### src/rtl/pipeline_controller_if.sv
// Control bus between the pipeline controller and the 8-bit datapath:
// stage IRs and flags flow in, every enable/select/strobe flows out.
interface pipeline_controller_if;
   logic       n;
   logic       z;
   logic [7:0] d_ir;
   logic [7:0] rf_ir;
   logic [7:0] x_ir;
   logic [7:0] wb_ir;

   logic       pc_write;
   logic       count_write;
   logic [1:0] addr_sel;
   logic [3:0] stage_load;
   logic [3:0] noop_sel;
   logic       mem_read;
   logic       mem_write;
   logic       r1_sel;
   logic       regw_sel;
   logic       rf_write;
   logic       r1b;
   logic       r2b;
   logic       alu1;
   logic [1:0] alu2;
   logic [2:0] alu_op;
   logic       alu3;
   logic       flag_write;
   logic       halted;

   modport master (
      input  n, z, d_ir, rf_ir, x_ir, wb_ir,
      output pc_write, count_write, addr_sel, stage_load, noop_sel,
             mem_read, mem_write, r1_sel, regw_sel, rf_write,
             r1b, r2b, alu1, alu2, alu_op, alu3, flag_write, halted
   );

   modport slave (
      output n, z, d_ir, rf_ir, x_ir, wb_ir,
      input  pc_write, count_write, addr_sel, stage_load, noop_sel,
             mem_read, mem_write, r1_sel, regw_sel, rf_write,
             r1b, r2b, alu1, alu2, alu_op, alu3, flag_write, halted
   );
endinterface

### src/rtl/pipeline_controller.sv
// Cycle-level controller for the 4-stage (F/RF/X/WB) 8-bit pipeline: hazard
// stalls, WB->RF/X forwarding, branch redirection and stop/drain/halt.
module pipeline_controller #(
   parameter logic [7:0] NOOP_IR = 8'h0A
) (
   input  logic                  clock,
   input  logic                  reset,
   pipeline_controller_if.master bus
);

   typedef enum logic [1:0] {RUN, DRAIN, HALT} state_t;
   typedef enum logic [3:0] {
      K_NOP, K_LOAD, K_STOP, K_STORE, K_ADD, K_BZ, K_SUB, K_NAND,
      K_BNZ, K_BPZ, K_ORI, K_SHIFT
   } kind_t;

   function automatic kind_t kind_of(input logic [7:0] ir);
      kind_t k;
      k = K_NOP;
      if (ir == NOOP_IR)
         k = K_NOP;
      else if (ir[2:0] == 3'b111)
         k = K_ORI;
      else if (ir[2:0] == 3'b011)
         k = K_SHIFT;
      else begin
         case (ir[3:0])
            4'b0000: k = K_LOAD;
            4'b0001: k = K_STOP;
            4'b0010: k = K_STORE;
            4'b0100: k = K_ADD;
            4'b0101: k = K_BZ;
            4'b0110: k = K_SUB;
            4'b1000: k = K_NAND;
            4'b1001: k = K_BNZ;
            4'b1101: k = K_BPZ;
            default: k = K_NOP;
         endcase
      end
      return k;
   endfunction

   function automatic logic is_writer(input kind_t k);
      return k inside {K_LOAD, K_ADD, K_SUB, K_NAND, K_ORI, K_SHIFT};
   endfunction

   function automatic logic is_flag_setter(input kind_t k);
      return k inside {K_ADD, K_SUB, K_NAND, K_ORI, K_SHIFT};
   endfunction

   function automatic logic is_branch(input kind_t k);
      return k inside {K_BZ, K_BNZ, K_BPZ};
   endfunction

   function automatic logic [2:0] alu_op_of(input kind_t k);
      logic [2:0] op;
      case (k)
         K_SUB:   op = 3'b001;
         K_NAND:  op = 3'b010;
         K_ORI:   op = 3'b011;
         K_SHIFT: op = 3'b100;
         default: op = 3'b000;
      endcase
      return op;
   endfunction

   state_t     state_reg, state_next;
   logic [3:0] v_reg, v_next, v_src;
   kind_t      d_kind, rf_kind, x_kind, wb_kind;
   logic [1:0] rf_src1, x_src1, x_dest, wb_dest;
   logic       wb_fwd, mem_stall, flag_stall, taken;

   // An invalid stage decodes as a no-op, so it can never write or hazard.
   assign d_kind  = v_reg[0] ? kind_of(bus.d_ir)  : K_NOP;
   assign rf_kind = v_reg[1] ? kind_of(bus.rf_ir) : K_NOP;
   assign x_kind  = v_reg[2] ? kind_of(bus.x_ir)  : K_NOP;
   assign wb_kind = v_reg[3] ? kind_of(bus.wb_ir) : K_NOP;

   assign rf_src1 = (rf_kind == K_ORI) ? 2'd1 : bus.rf_ir[7:6];
   assign x_src1  = (x_kind  == K_ORI) ? 2'd1 : bus.x_ir[7:6];
   assign x_dest  = (x_kind  == K_ORI) ? 2'd1 : bus.x_ir[7:6];
   assign wb_dest = (wb_kind == K_ORI) ? 2'd1 : bus.wb_ir[7:6];
   assign wb_fwd  = is_writer(wb_kind);

   assign mem_stall  = (rf_kind == K_LOAD || rf_kind == K_STORE) && is_writer(x_kind) &&
                       (x_dest == bus.rf_ir[5:4] || x_dest == bus.rf_ir[7:6]);
   assign flag_stall = is_branch(d_kind) && (is_flag_setter(rf_kind) || is_flag_setter(x_kind));
   assign taken      = (d_kind == K_BZ && bus.z) || (d_kind == K_BNZ && !bus.z) ||
                       (d_kind == K_BPZ && !bus.n);

   // Each valid bit follows its instruction; fetch always enters as valid.
   assign v_src = {v_reg[2:0], 1'b1};
   genvar gi;
   generate
      for (gi = 0; gi < 4; gi++) begin : g_valid
         assign v_next[gi] = bus.stage_load[gi] ? (v_src[gi] & ~bus.noop_sel[gi]) : v_reg[gi];
      end
   endgenerate

   always_ff @(posedge clock or posedge reset) begin
      if (reset) begin
         state_reg <= RUN;
         v_reg     <= '0;
      end else begin
         state_reg <= state_next;
         v_reg     <= v_next;
      end
   end

   always_comb begin
      state_next = state_reg;
      case (state_reg)
         RUN:     if (d_kind == K_STOP) state_next = DRAIN;
         DRAIN:   if (v_next[3:1] == 3'b000) state_next = HALT;
         default: state_next = HALT;
      endcase
   end

   always_comb begin
      bus.pc_write    = 1'b0;
      bus.count_write = 1'b0;
      bus.addr_sel    = 2'd0;
      bus.stage_load  = 4'b0000;
      bus.noop_sel    = 4'b0000;
      bus.mem_read    = 1'b0;
      bus.mem_write   = 1'b0;
      bus.r1_sel      = 1'b0;
      bus.regw_sel    = 1'b0;
      bus.rf_write    = 1'b0;
      bus.r1b         = 1'b0;
      bus.r2b         = 1'b0;
      bus.alu1        = 1'b0;
      bus.alu2        = 2'd0;
      bus.alu_op      = 3'b000;
      bus.alu3        = 1'b0;
      bus.flag_write  = 1'b0;
      bus.halted      = 1'b0;
      if (state_reg != HALT) begin
         bus.count_write = 1'b1;
         bus.stage_load  = 4'b1111;
         bus.addr_sel    = 2'd2;
         bus.pc_write    = (state_reg == RUN);
         bus.noop_sel[0] = (state_reg == DRAIN);
         if (mem_stall) begin
            bus.stage_load  = 4'b1100;
            bus.noop_sel[2] = 1'b1;
            bus.pc_write    = 1'b0;
         end else if (flag_stall) begin
            bus.stage_load  = 4'b1110;
            bus.noop_sel[1] = 1'b1;
            bus.pc_write    = 1'b0;
         end else begin
            if (taken) begin
               bus.addr_sel    = 2'd0;
               bus.noop_sel[0] = 1'b1;
            end
            // The slot behind a stop never executes; squashing it at once
            // leaves only stop itself to retire during DRAIN.
            if (state_reg == RUN && d_kind == K_STOP)
               bus.noop_sel[0] = 1'b1;
         end
         bus.mem_read   = (x_kind == K_LOAD);
         bus.mem_write  = (x_kind == K_STORE);
         bus.alu3       = (x_kind == K_LOAD);
         bus.flag_write = is_flag_setter(x_kind);
         bus.alu_op     = alu_op_of(x_kind);
         bus.alu1       = v_reg[2] & ~(wb_fwd && wb_dest == x_src1);
         if (x_kind == K_ORI)
            bus.alu2 = 2'd2;
         else if (x_kind == K_SHIFT)
            bus.alu2 = 2'd3;
         else if (wb_fwd && wb_dest == bus.x_ir[5:4])
            bus.alu2 = 2'd1;
         bus.r1b      = v_reg[1] & ~(wb_fwd && wb_dest == rf_src1);
         bus.r2b      = v_reg[1] & ~(wb_fwd && wb_dest == bus.rf_ir[5:4]);
         bus.r1_sel   = (rf_kind == K_ORI);
         bus.rf_write = wb_fwd;
         bus.regw_sel = wb_fwd && (wb_kind != K_ORI);
      end else begin
         bus.halted = 1'b1;
      end
   end

endmodule

### src/flat_wrapper.sv
// flat-port wrapper written by rule: the top's interface ports become plain ports
module pipeline_controller_flat 
#(
   parameter logic [7:0] NOOP_IR = 8'h0A
)
  (clock, reset, bus_n, bus_z, bus_d_ir, bus_rf_ir, bus_x_ir, bus_wb_ir, bus_pc_write, bus_count_write, bus_addr_sel, bus_stage_load, bus_noop_sel, bus_mem_read, bus_mem_write, bus_r1_sel, bus_regw_sel, bus_rf_write, bus_r1b, bus_r2b, bus_alu1, bus_alu2, bus_alu_op, bus_alu3, bus_flag_write, bus_halted);
  pipeline_controller_if bus_i ();
  input  logic clock;
  input  logic reset;
  input wire logic [$bits(bus_i.n)-1:0] bus_n;
  input wire logic [$bits(bus_i.z)-1:0] bus_z;
  input wire logic [$bits(bus_i.d_ir)-1:0] bus_d_ir;
  input wire logic [$bits(bus_i.rf_ir)-1:0] bus_rf_ir;
  input wire logic [$bits(bus_i.x_ir)-1:0] bus_x_ir;
  input wire logic [$bits(bus_i.wb_ir)-1:0] bus_wb_ir;
  output wire logic [$bits(bus_i.pc_write)-1:0] bus_pc_write;
  output wire logic [$bits(bus_i.count_write)-1:0] bus_count_write;
  output wire logic [$bits(bus_i.addr_sel)-1:0] bus_addr_sel;
  output wire logic [$bits(bus_i.stage_load)-1:0] bus_stage_load;
  output wire logic [$bits(bus_i.noop_sel)-1:0] bus_noop_sel;
  output wire logic [$bits(bus_i.mem_read)-1:0] bus_mem_read;
  output wire logic [$bits(bus_i.mem_write)-1:0] bus_mem_write;
  output wire logic [$bits(bus_i.r1_sel)-1:0] bus_r1_sel;
  output wire logic [$bits(bus_i.regw_sel)-1:0] bus_regw_sel;
  output wire logic [$bits(bus_i.rf_write)-1:0] bus_rf_write;
  output wire logic [$bits(bus_i.r1b)-1:0] bus_r1b;
  output wire logic [$bits(bus_i.r2b)-1:0] bus_r2b;
  output wire logic [$bits(bus_i.alu1)-1:0] bus_alu1;
  output wire logic [$bits(bus_i.alu2)-1:0] bus_alu2;
  output wire logic [$bits(bus_i.alu_op)-1:0] bus_alu_op;
  output wire logic [$bits(bus_i.alu3)-1:0] bus_alu3;
  output wire logic [$bits(bus_i.flag_write)-1:0] bus_flag_write;
  output wire logic [$bits(bus_i.halted)-1:0] bus_halted;
  assign bus_i.n = bus_n;
  assign bus_i.z = bus_z;
  assign bus_i.d_ir = bus_d_ir;
  assign bus_i.rf_ir = bus_rf_ir;
  assign bus_i.x_ir = bus_x_ir;
  assign bus_i.wb_ir = bus_wb_ir;
  assign bus_pc_write = bus_i.pc_write;
  assign bus_count_write = bus_i.count_write;
  assign bus_addr_sel = bus_i.addr_sel;
  assign bus_stage_load = bus_i.stage_load;
  assign bus_noop_sel = bus_i.noop_sel;
  assign bus_mem_read = bus_i.mem_read;
  assign bus_mem_write = bus_i.mem_write;
  assign bus_r1_sel = bus_i.r1_sel;
  assign bus_regw_sel = bus_i.regw_sel;
  assign bus_rf_write = bus_i.rf_write;
  assign bus_r1b = bus_i.r1b;
  assign bus_r2b = bus_i.r2b;
  assign bus_alu1 = bus_i.alu1;
  assign bus_alu2 = bus_i.alu2;
  assign bus_alu_op = bus_i.alu_op;
  assign bus_alu3 = bus_i.alu3;
  assign bus_flag_write = bus_i.flag_write;
  assign bus_halted = bus_i.halted;
  pipeline_controller #(.NOOP_IR(NOOP_IR)) u_core (.clock(clock), .reset(reset), .bus(bus_i));
endmodule
### config.mk
export PLATFORM = asap7
export DESIGN_NAME = pipeline_controller_flat
export DESIGN_NICKNAME = d
export VERILOG_FILES = /design/src/rtl/pipeline_controller_if.sv /design/src/rtl/pipeline_controller.sv /design/src/flat_wrapper.sv
export SDC_FILE = /design/constraint.sdc
export NUM_CORES = 1
export LEC_CHECK = 0
export BUFFER_PORTS_ARGS = -buffer_cell BUFx2_ASAP7_75t_R
export CAP_MARGIN = 20
export CORE_MARGIN = 1
export CORE_UTILIZATION = 48
export CORNER = WC
export DETAILED_ROUTE_END_ITERATION = 8
export PLACE_DENSITY = 0.82
export RECOVER_POWER = 100
export SETUP_SLACK_MARGIN = 50.0
export SYNTH_ARGS = -nofsm -noshare
export SYNTH_HDL_FRONTEND = slang
export SYNTH_SLANG_ARGS = --single-unit
export TNS_END_PERCENT = 5
### constraint.sdc
# times in ps, capacitances in fF
create_clock -name clock -period 570 [get_ports clock]
set_input_delay 85.5 -clock clock [delete_from_list [all_inputs] [get_ports clock]]
set_output_delay 85.5 -clock clock [all_outputs]
set_load 1 [all_outputs]
==> results of run 1 <==
-- power breakdown --
part           total (mW)  switching (mW)  internal, mW
clock             0.00747         0.00333       0.00414
combinational      0.0407          0.0188        0.0216
sequential         0.0197         0.00605        0.0136
total              0.0679          0.0282        0.0394
-- worst paths after layout --
kind,from,to,slack [ps],depth (start not counted)
hold / removal,reset,u_core.state_reg[1],47,2
max in group asynchronous,reset,u_core.v_reg[2],500,2
setup reg to reg,u_core.state_reg[1],u_core.state_reg[1],97,6
setup / recovery,u_core.v_reg[2],bus_noop_sel[0],12,8
hold reg to reg,u_core.v_reg[3],u_core.v_reg[3],137,2
min in group clock,bus_d_ir[3],u_core.state_reg[0],93,3
-- area by class of cell --
cell class | instances | area, sq um | share of cell area, %
timing repair buffer | 64 | 4.72 | 20.8
clock buffer | 3 | 0.219 | 0.963
sequential | 6 | 2.27 | 10.0
tap | 42 | 1.22 | 5.39
inverter | 31 | 1.39 | 6.10
multi-input combinational | 109 | 12.5 | 55.2
tie | 8 | 0.350 | 1.54
-- cells in the mapped netlist (all sizes together) (3+ instances only) --
library cell,n
AND3,10
OR3,7
AND2,8
OA21,5
OR5,4
AND4,3
AO21,9
OA211,3
AOI211,4
INV,31
AO221,5
NOR2,10
NAND2,15
DFFASRHQN,6
XNOR2,11
BUF,9
-- what timing repair did --
action                     4_1_cts  5_1_grt
resized for setup                3        7
pin swaps                        3        9
setup buffers                    6        1
setup endpoints to repair       15       22
-- layer usage --
metal	wire [um]	part of all wire, %	vias up	track usage, %
M1	-	-	652	-
M2	130	33	787	16.5
M3	191	49	104	16.4
M4	38	9.7	43	3.28
M5	32	8.1	0	3.30
M6	0	0	0	0
M7	0	0	-	0
-- cells by family after synthesis --
logic type | after synthesis
compound gates | 37
xor+xnor | 11
buf+inv | 40
flops | 6
other cells | 2
simple gates | 61
==> impl_results.md, run 1 <==
- Unrepaired setup endpoints after global routing: true
- Placed cells: 253
- Synth-to-Final Area Change: 32.9%
- Via count: 1586
- WL per Instance: about 1.5 um
- Max reg flops: 4
- Clock latency at the later pin of the worst-skew pair: 52 ps
- Critical Path End Type: output pin
- Max-slew violations: 0
- First-pass GRT wire length: 645 um
- Cell count after synthesis: between 150 and 200
- Final hold vios: 0
- YS warnings: 1
- Min-Delay Path Class: in2async
- Post-synthesis compound-gate area fraction: 28.7%
- Synth area leader: DFFASRHQNx1
- Cell Chain, Critical Path: INVx2 -> AO31x2 -> XNOR2x2 -> AO22x2 -> NAND2x2 -> AND3x1 -> AO221x1 -> BUFx3
- Max Root-Sink Buffers: 2
- Residual DRC count: 0
- WP data required: between 400 and 500 ps
- Post-route ant nets: 0
- Drt pass-1 iters: 4
- Kind of critical path: reg2out
- Async SR Flop Fraction: 100%
- Final Util: 67.4%
- Sum of negative setup slack: 0 ps
- Largest family of logic cells by synthesized area: simple AND/OR/NAND/NOR gates
- CTS tree: built
- # rows: 21
- Mapped Area: ~17 sq um
- Setup violations, final: 0
- Fill count: 211
- GRT overflow: 0
- XOR/XNOR share of the synthesized area: 10.3%
- Die Span X: 7.97 um
- Power Density: 2990 nW/um^2
- CP peak stage delay: 117 ps
- Antenna cells: 0
- Worst setup SP type: flop
- Crit-path slowest cell: DFFASRHQNx1
- Drt total wl: 393 um
- Initial Utilization: 50.7%
- # port buffers: 55
- Simple-gate portion of the synthesized area: 34.3%
- Clock Skew: 3.08 ps
- Hold Slack: 46.8 ps
- #FFs+latches synth: 6
- Final Wtd Congestion: 0.528
- Total Power: 0.0679 mW
- Max frequency: approximately 1.8 GHz
- Vias per cell: approximately 6
- Tcrit/Tclk final: a little over nine tenths
- Most frequent cells in the layout: BUFx2 (63), INVx1 (29), NAND2x1 (13)
- Clock slew seen by the registers of the worst setup and hold paths: 20 ps
- VDD IR max: about 0.00097 V
- Post-detail-place hpwl: between 300 and 400 um
- Arrival @ worst endpoint: 473 ps
- Setup ws final: 11.6 ps
- Slew Limit Headroom: 46.3%
- CP bufs+invs: 2
- Cell Area, Placed: 21.9 sq um
- Share of the synthesized area in the top cell type: 13.3%
- Die area: approximately 63 sq um
- Tmin final: 558 ps
- Crit-path leading delay family: compound AO/OA/AOI/OAI gates
- Max-cap violations: 0
- Ys flop type: DFFASRHQNx1
- Finished Cell Area: 22.7 sq um
- CTS buffer count: 3
- Share of cells above drive strength 1: 49.3%
- Cts hold-fix bufs: 0
- Final Non-Filler Cells: around 260
- I/O Pins: 64
- Layout Nets: between 200 and 300
- Htree depth: 1
- Pin count of the biggest net entering global routing: 18
- CTS root buf: BUFx2
- Clock sinks: 6
- Core area: approximately 34 sq um
- Die height: approximately 8 um
- Post-synthesis adder-cell area fraction: 0%
- First DRT Iteration DRCs: 40
- Lkg Pwr: 271 nW
- Largest cells by area after synthesis: DFFASRHQNx1 (13%), XNOR2x2 (10%), INVx1 (7.4%), NAND2x1 (6.7%), AND3x1 (5.1%)
- Sequential area share after synthesis: 13.3%
- Crit-path max FO: 4
- Status: finished clean
- Mean Syn Cell Area: 0.109 sq um
- Commonest non-fill, non-tap cell in the layout: BUFx2
- Distinct cells, synth: 36
- Vias in the first global route: 1576
- Setup WS pre-CTS: 30.4 ps
- GRT Util Overall: 8.07%
- Worst slew pin tran: 172 ps
No activity file was read; power rests on OpenSTA's default activity.
==> run 2, diff against run 1 <==
--- a/config.mk
+++ b/config.mk
@@ -13,6 +13,7 @@
 export DETAILED_ROUTE_END_ITERATION = 8
 export PLACE_DENSITY = 0.82
 export RECOVER_POWER = 100
+export REMOVE_ABC_BUFFERS = 1
 export SETUP_SLACK_MARGIN = 50.0
 export SYNTH_ARGS = -nofsm -noshare
 export SYNTH_HDL_FRONTEND = slang
==> run 2 against run 1 <==
  * Routed wire length grew 0.51%
  * Critical path depth unchanged
  * Maximum frequency shrank 0.32%
  * Critical path type unchanged
  * First-iteration DRC count is 80% lower
  * Largest power group unchanged
  * Combinational power is 4% lower
  * Global-route usage is 0.23 points lower
  * Setup slack got worse by 1.8 ps
  * Clock power is 4.6% higher
==> impl_results.md, run 2 (synthesis gave the netlist of run 1 again) <==
- Core area: 33.7 sq um (unchanged)
- Arrival @ worst endpoint: 475 ps (+2 ps)
- Status: finished clean
- Vias per cell: 5.97 (-1.0%)
- Post-route ant nets: 0 (unchanged)
- Top layer in use: M5
- Placed cells: 254 (+0.40%)
- Drt pass-1 iters: 3 (-1)
- I/O Pins: 64 (unchanged)
- Kind of critical path: reg2out
- Clock latency at the later pin of the worst-skew pair: 53 ps (about the same)
- Clock sinks: 6 (unchanged)
- Tmin final: 560 ps (+1.77 ps)
- CTS tree: built
- Sum of negative setup slack: 0 ps (unchanged)
- Setup violations, final: 0 (unchanged)
- Worst slew pin tran: 182 ps (+10.1 ps)
- Residual DRC count: 0 (unchanged)
- Crit-path max FO: 4 (unchanged)
- DR WL M4: 48 um (+26%)
- Final Non-Filler Cells: 262 (-0.38%)
- VDD IR max: 0.00117 V (+20%)
- Max-cap violations: 0 (unchanged)
- Max-slew violations: 0 (unchanged)
- Slew Limit Headroom: 43.1% (-3.2 points)
- CTS buffer count: 3 (unchanged)
- Share of cells above drive strength 1: 49.1% (-0.23 points)
- Initial Utilization: 50.7% (unchanged)
- Htree depth: 1 (unchanged)
- # rows: 21 (unchanged)
- Max Root-Sink Buffers: 2 (unchanged)
- Commonest non-fill, non-tap cell in the layout: BUFx2
- Min-Delay Path Class: in2async
- Synth-to-Final Area Change: 32.3%
- Reg2Reg Setup Slack: 107 ps (+10 ps)
- Antenna cells: 0 (unchanged)
- M2 Routed Length: 136 um (+4.6%)
- Tcrit/Tclk final: 98.3% (+0.31 points)
- Die area: 63.5 sq um (unchanged)
- Max reg flops: 4 (unchanged)
- M3 WL: 193 um (+1.0%)
- Layout Nets: 258 (-0.39%)
- Worst setup SP type: flop
- First DRT Iteration DRCs: 8 (-80%)
- Final Wtd Congestion: 0.500 (-5.2%)
- First-pass GRT wire length: 634 um (-1.7%)
- Final hold vios: 0 (unchanged)
- Die height: 7.97 um (unchanged)
- Cell Chain, Critical Path: INVx2 -> AO31x2 -> XNOR2x2 -> AO22x2 -> NAND2x2 -> AND3x1 -> AO221x1 -> BUFx3
- GRT Util Overall: 7.84% (-0.23 points)
- CTS root buf: BUFx2
- # port buffers: 55 (unchanged)
- Post-detail-place hpwl: 337 um (about the same)
- Most frequent cells in the layout: BUFx2 (64), INVx1 (29), NAND2x1 (13)
- Via count: 1564 (-1.4%)
- Max frequency: 1.79 GHz (-0.32%)
- Power Density: 2930 nW/um^2 (-2.1%)
- Lkg Pwr: 267 nW (-1.4%)
- Vias in the first global route: 1572 (-0.25%)
- WP data required: 485 ps (about the same)
- GRT overflow: 0 (unchanged)
- Crit-path slowest cell: DFFASRHQNx1
- Clock slew seen by the registers of the worst setup and hold paths: 21 ps (about the same)
- Drt total wl: 395 um (+0.51%)
- Cts hold-fix bufs: 0 (unchanged)
- WL per Instance: 1.51 um (+0.89%)
- Unrepaired setup endpoints after global routing: true
- CP bufs+invs: 2 (unchanged)
- Crit-path leading delay family: compound AO/OA/AOI/OAI gates
- CP peak stage delay: 116 ps (about the same)
- Die Span X: 7.97 um (unchanged)
- Clock Skew: 2.63 ps (-0.452 ps)
- Critical Path End Type: output pin
- Pin count of the biggest net entering global routing: 18 (unchanged)
-- run 2: cell count changes in the layout (fill, tap and decap cells not counted) --
cell and change:
BUFx2 +1, BUFx3 -2
-- run 2: path summary, 6_finish.rpt --
kind,start,end,cells after the start
min in group clock,bus_d_ir[3],u_core.state_reg[0],3
hold / removal,reset,u_core.state_reg[1],2
setup / recovery,u_core.v_reg[2],bus_noop_sel[0],8
max in group asynchronous,reset,u_core.v_reg[1],2
setup reg to reg,u_core.v_reg[2],u_core.v_reg[0],8
hold reg to reg,u_core.v_reg[3],u_core.v_reg[3],2
-- run 2: layer usage --
layer / GRT usage (%) / vias to the layer above
M1: - / 650
M2: 14.8 / 786
M3: 16.7 / 97
M4: 4.64 / 31
M5: 2.08 / 0
M6: 0 / 0
M7: 0 / -
-- run 2: power by group --
part / switching, mW / internal, mW / leakage [nW] / total (mW)
clock network: 0.00365 / 0.00416 / 2.83 / 0.00781
registers: 0.00566 / 0.0136 / 14.0 / 0.0193
logic: 0.0184 / 0.0204 / 251 / 0.0390
total: 0.0277 / 0.0382 / 267 / 0.0662
-- run 2: final cells by class --
| cell class | instances | area [sq um] |
|---|---|---|
| Clock buffer | 3 | 0.219 |
| Timing Repair Buffer | 63 | 4.62 |
| Fill cell | 216 | 11.1 |
| Sequential cell | 6 | 2.27 |
| Multi-Input combinational cell | 109 | 12.5 |
| Tap cell | 42 | 1.22 |
| Inverter | 31 | 1.39 |
| Tie cell | 8 | 0.350 |
-- run 2: repair_timing --
action | 4_1_cts | 5_1_grt
pin swaps | 4 | 2
setup buffers | 3 | 2
resized for setup | 3 | 0
endpoints found under the setup margin | 9 | 13
-- run 2: through the flow --
step,hold WS (ps),util [%],area (sq um),power (mW),setup WS [ps]
2_1_floorplan,76.5,-,16.5,0.0460,69.8
3_3_place_gp,108,65.3,22.0,0.0560,32.2
6_report,46.8,67.1,22.6,0.0662,9.88
4_1_cts,47.2,66.7,22.5,0.0651,6.89
5_1_grt,46.1,67.1,22.6,0.0686,-2.56
3_5_place_dp,110,65.3,22.0,0.0565,29.8
==> run 3, diff against run 2 <==
--- a/config.mk
+++ b/config.mk
@@ -8,12 +8,10 @@
 export BUFFER_PORTS_ARGS = -buffer_cell BUFx2_ASAP7_75t_R
 export CAP_MARGIN = 20
 export CORE_MARGIN = 1
-export CORE_UTILIZATION = 48
+export CORE_UTILIZATION = 30
 export CORNER = WC
 export DETAILED_ROUTE_END_ITERATION = 8
-export PLACE_DENSITY = 0.82
 export RECOVER_POWER = 100
-export REMOVE_ABC_BUFFERS = 1
 export SETUP_SLACK_MARGIN = 50.0
 export SYNTH_ARGS = -nofsm -noshare
 export SYNTH_HDL_FRONTEND = slang
==> constraint.sdc (replaced) <==
# times in ps, capacitances in fF
create_clock -name clock -period 520 [get_ports clock]
set_input_delay 78 -clock clock [delete_from_list [all_inputs] [get_ports clock]]
set_output_delay 78 -clock clock [all_outputs]
set_load 1 [all_outputs]
==> run 3 against run 2 <==
  * Via count rose by 3.5%
  * Sequential share of layout area fell by 0.63 points
  * The run now ends with setup timing unresolved
  * Final area rose by 6.7%
  * Routed wire length rose by 8.4%
  * Sequential power barely moved
  * Count of clock-buffer cells in the layout did not move
  * Clock skew rose by 0.34 ps
  * Worst hold slack got worse by 6.6 ps
  * Register-to-register slack got worse by 73 ps
  * Cell count rose by 8.8%
  * Highest routed layer unchanged
  * Non-clock buffer count rose by 11
  * Combinational power rose by 28%
==> impl_results.md, run 3 (synthesis gave the netlist of run 1 again) <==
- Status: finished with violations
- Failing checks: setup timing
- Crit-path max FO: 4 (unchanged)
- CTS tree: built
- Total Power: 0.0773 mW (+17%)
- Most frequent cells in the layout: BUFx2 (62), INVx1 (27), BUFx3 (14)
- Reg2reg path depth: 9 (+1)
- M3 WL: 195 um (+1.0%)
- Kind of critical path: reg2out
- Die Span X: 9.55 um (+20%)
- Commonest non-fill, non-tap cell in the layout: BUFx2
- Die area: 91.1 sq um (+44%)
- Max-cap violations: 0 (unchanged)
- Crit path launch: u_core.v_reg[2]
- Post-detail-place hpwl: 361 um (+7.1%)
- I/O Pins: 64 (unchanged)
- Cell Area, Placed: 23.1 sq um (+4.9%)
- Drt pass-1 iters: 4 (+1)
- Sw Ratio: 40.1% (-1.8 points)
- R2R Path End: u_core.v_reg[0]
- Clock latency at the later pin of the worst-skew pair: 52 ps (about the same)
- Max-slew violations: 0 (unchanged)
- Post-route ant nets: 0 (unchanged)
- Cell Chain, Critical Path: INVx2 -> AO31x2 -> XNOR2x2 -> AO22x2 -> NAND2x2 -> AND3x1 -> AO221x1 -> BUFx3
- Arrival @ worst endpoint: 474 ps (about the same)
- Critical Path End Type: output pin
- GRT Util Overall: 6.00% (-1.8 points)
- Worst slew pin tran: 90.2 ps (-91.8 ps)
- Vias in the first global route: 1634 (+3.9%)
- First DRT Iteration DRCs: 32 (+24)
- Final Util: 44.1% (-23 points)
- VDD IR max: 0.000746 V (-36%)
- Final Non-Filler Cells: 285 (+8.8%)
- RR Startpoint: u_core.v_reg[2]
- Fill count: 327 (+51%)
- Final Wtd Congestion: 0.504 (+0.66%)
- Finished Cell Area: 24.1 sq um (+6.7%)
- Clock Skew: 2.97 ps (+0.341 ps)
- Die height: 9.55 um (+20%)
- Setup violations, final: 5 (+5)
- WP data required: 442 ps (-42 ps)
- Clock sinks: 6 (unchanged)
- Setup ws final: -32.2 ps (-42.1 ps)
- GRT overflow: 0 (unchanged)
- Core area: 54.7 sq um (+62%)
- Drt total wl: 428 um (+8.4%)
- Worst setup SP type: flop
- Tcrit/Tclk final: 106%
- Tmin final: ~550 ps
- Slew Limit Headroom: 71.8% (+29 points)
- Synth-to-Final Area Change: 41.2%
- Initial Utilization: 31.2% (-20 points)
- Reg2Reg Setup Slack: 34 ps (-73 ps)
- Placed cells: 276 (+8.7%)
- WL per Instance: 1.50 um (-0.39%)
- M2 Routed Length: 155 um (+14%)
- Residual DRC count: 0 (unchanged)
- Switch Pwr: 0.0310 mW (+12%)
- Antenna cells: 0 (unchanged)
- Unrepaired setup endpoints after global routing: true
- Vias per cell: 5.68 (-4.9%)
- Final hold vios: 0 (unchanged)
- CP peak stage delay: 116 ps (about the same)
- Via count: 1618 (+3.5%)
- Combinational Power Share: 64.6% (+5.6 points)
- Max Root-Sink Buffers: 2 (unchanged)
- Power Density: 3200 nW/um^2 (+9.6%)
- Max reg flops: 4 (unchanged)
- Max frequency: 1.81 GHz
- Crit-path slowest cell: DFFASRHQNx1
- Clock slew seen by the registers of the worst setup and hold paths: 19 ps (about the same)
- # port buffers: 55 (unchanged)
- Share of cells above drive strength 1: 53.7% (+4.6 points)
- CTS buffer count: 3 (unchanged)
- CTS root buf: BUFx2
- # rows: 27 (+29%)
- Seq pwr share: 24.8% (-4.4 points)
- Pin count of the biggest net entering global routing: 18 (unchanged)
- Clock network power share: 10.6% (-1.2 points)
- Internal Power: 0.0460 mW (+21%)
- Htree depth: 1 (unchanged)
- Min-Delay Path Class: in2async
- Layout Nets: 269 (+4.3%)
- Lkg Pwr: 300 nW (+12%)
- DR WL M4: 58 um (+21%)
- First-pass GRT wire length: 705 um (+11%)
## run 3: how the worst max path moves through the flow
| stage | end | slack (ps) | depth (start not counted) |
|---|---|---|---|
| floorplan | bus_noop_sel[0] | 32 | 7 |
| global placement | bus_noop_sel[0] | -0.7 | 9 |
| detailed placement | bus_noop_sel[0] | 0.2 | 9 |
| CTS | bus_noop_sel[0] | -37 | 8 |
| global route | bus_noop_sel[0] | -52 | 8 |
| finish | bus_noop_sel[0] | -32 | 8 |
## run 3: power groups by stage
| stage | logic (mW) | clock network [mW] | registers (mW) |
|---|---|---|---|
| floorplan | 0.0309 | 0 | 0.0206 |
| global placement | 0.0454 | 0 | 0.0194 |
| detailed placement | 0.0455 | 0 | 0.0195 |
| CTS | 0.0472 | 0.00833 | 0.0193 |
| global route | 0.0527 | 0.00899 | 0.0197 |
| finish | 0.0500 | 0.00822 | 0.0192 |
## run 3: metrics by stage
| stage | setup slack (ps) | hold slack, ps | setup TNS (ps) |
|---|---|---|---|
| 3_5_place_dp | 0.240 | 103 | 0 |
| 6_report | -32.2 | 40.2 | -123 |
| 3_3_place_gp | -0.651 | 103 | -0.651 |
| 5_1_grt | -52.0 | 42.3 | -240 |
| 2_1_floorplan | 32.0 | 69.0 | 0 |
| 4_1_cts | -37.4 | 41.0 | -149 |
## run 3: critical path, delay by kind of cell (launching register included)
kind / cells / cell delay, ps
AO/OA/AOI/OAI: 3 / 129
buffers and inverters: 2 / 52
flip-flops: 1 / 116
XOR/XNOR: 1 / 55
AND/OR/NAND/NOR: 2 / 68
## run 3: area by class of cell
cell class | count | area [sq um] | share of cell area (%)
Inverter | 31 | 1.41 | 5.86
Tap cell | 54 | 1.57 | 6.53
Tie cell | 8 | 0.350 | 1.45
Clock buffer | 3 | 0.219 | 0.906
Timing Repair Buffer | 74 | 5.67 | 23.5
Sequential cell | 6 | 2.27 | 9.43
Multi-Input combinational cell | 109 | 12.6 | 52.3
## run 3: timing repair
action                                  CTS  global route
setup buffers                             4             2
gates resized for setup                  12            10
pin swaps                                17            15
cloned                                    0             0
endpoints found under the setup margin   20            16
hold buffers                              0             0
## run 3: layer usage
layer  up-vias  GRT usage [%]  share of wire [%]
M5           0           1.78                4.2
M4          21           3.63                 14
M2         829           12.3                 36
M6           0              0                  0
M7           -              0                  0
M1         672              -                  -
M3          96           11.6                 46
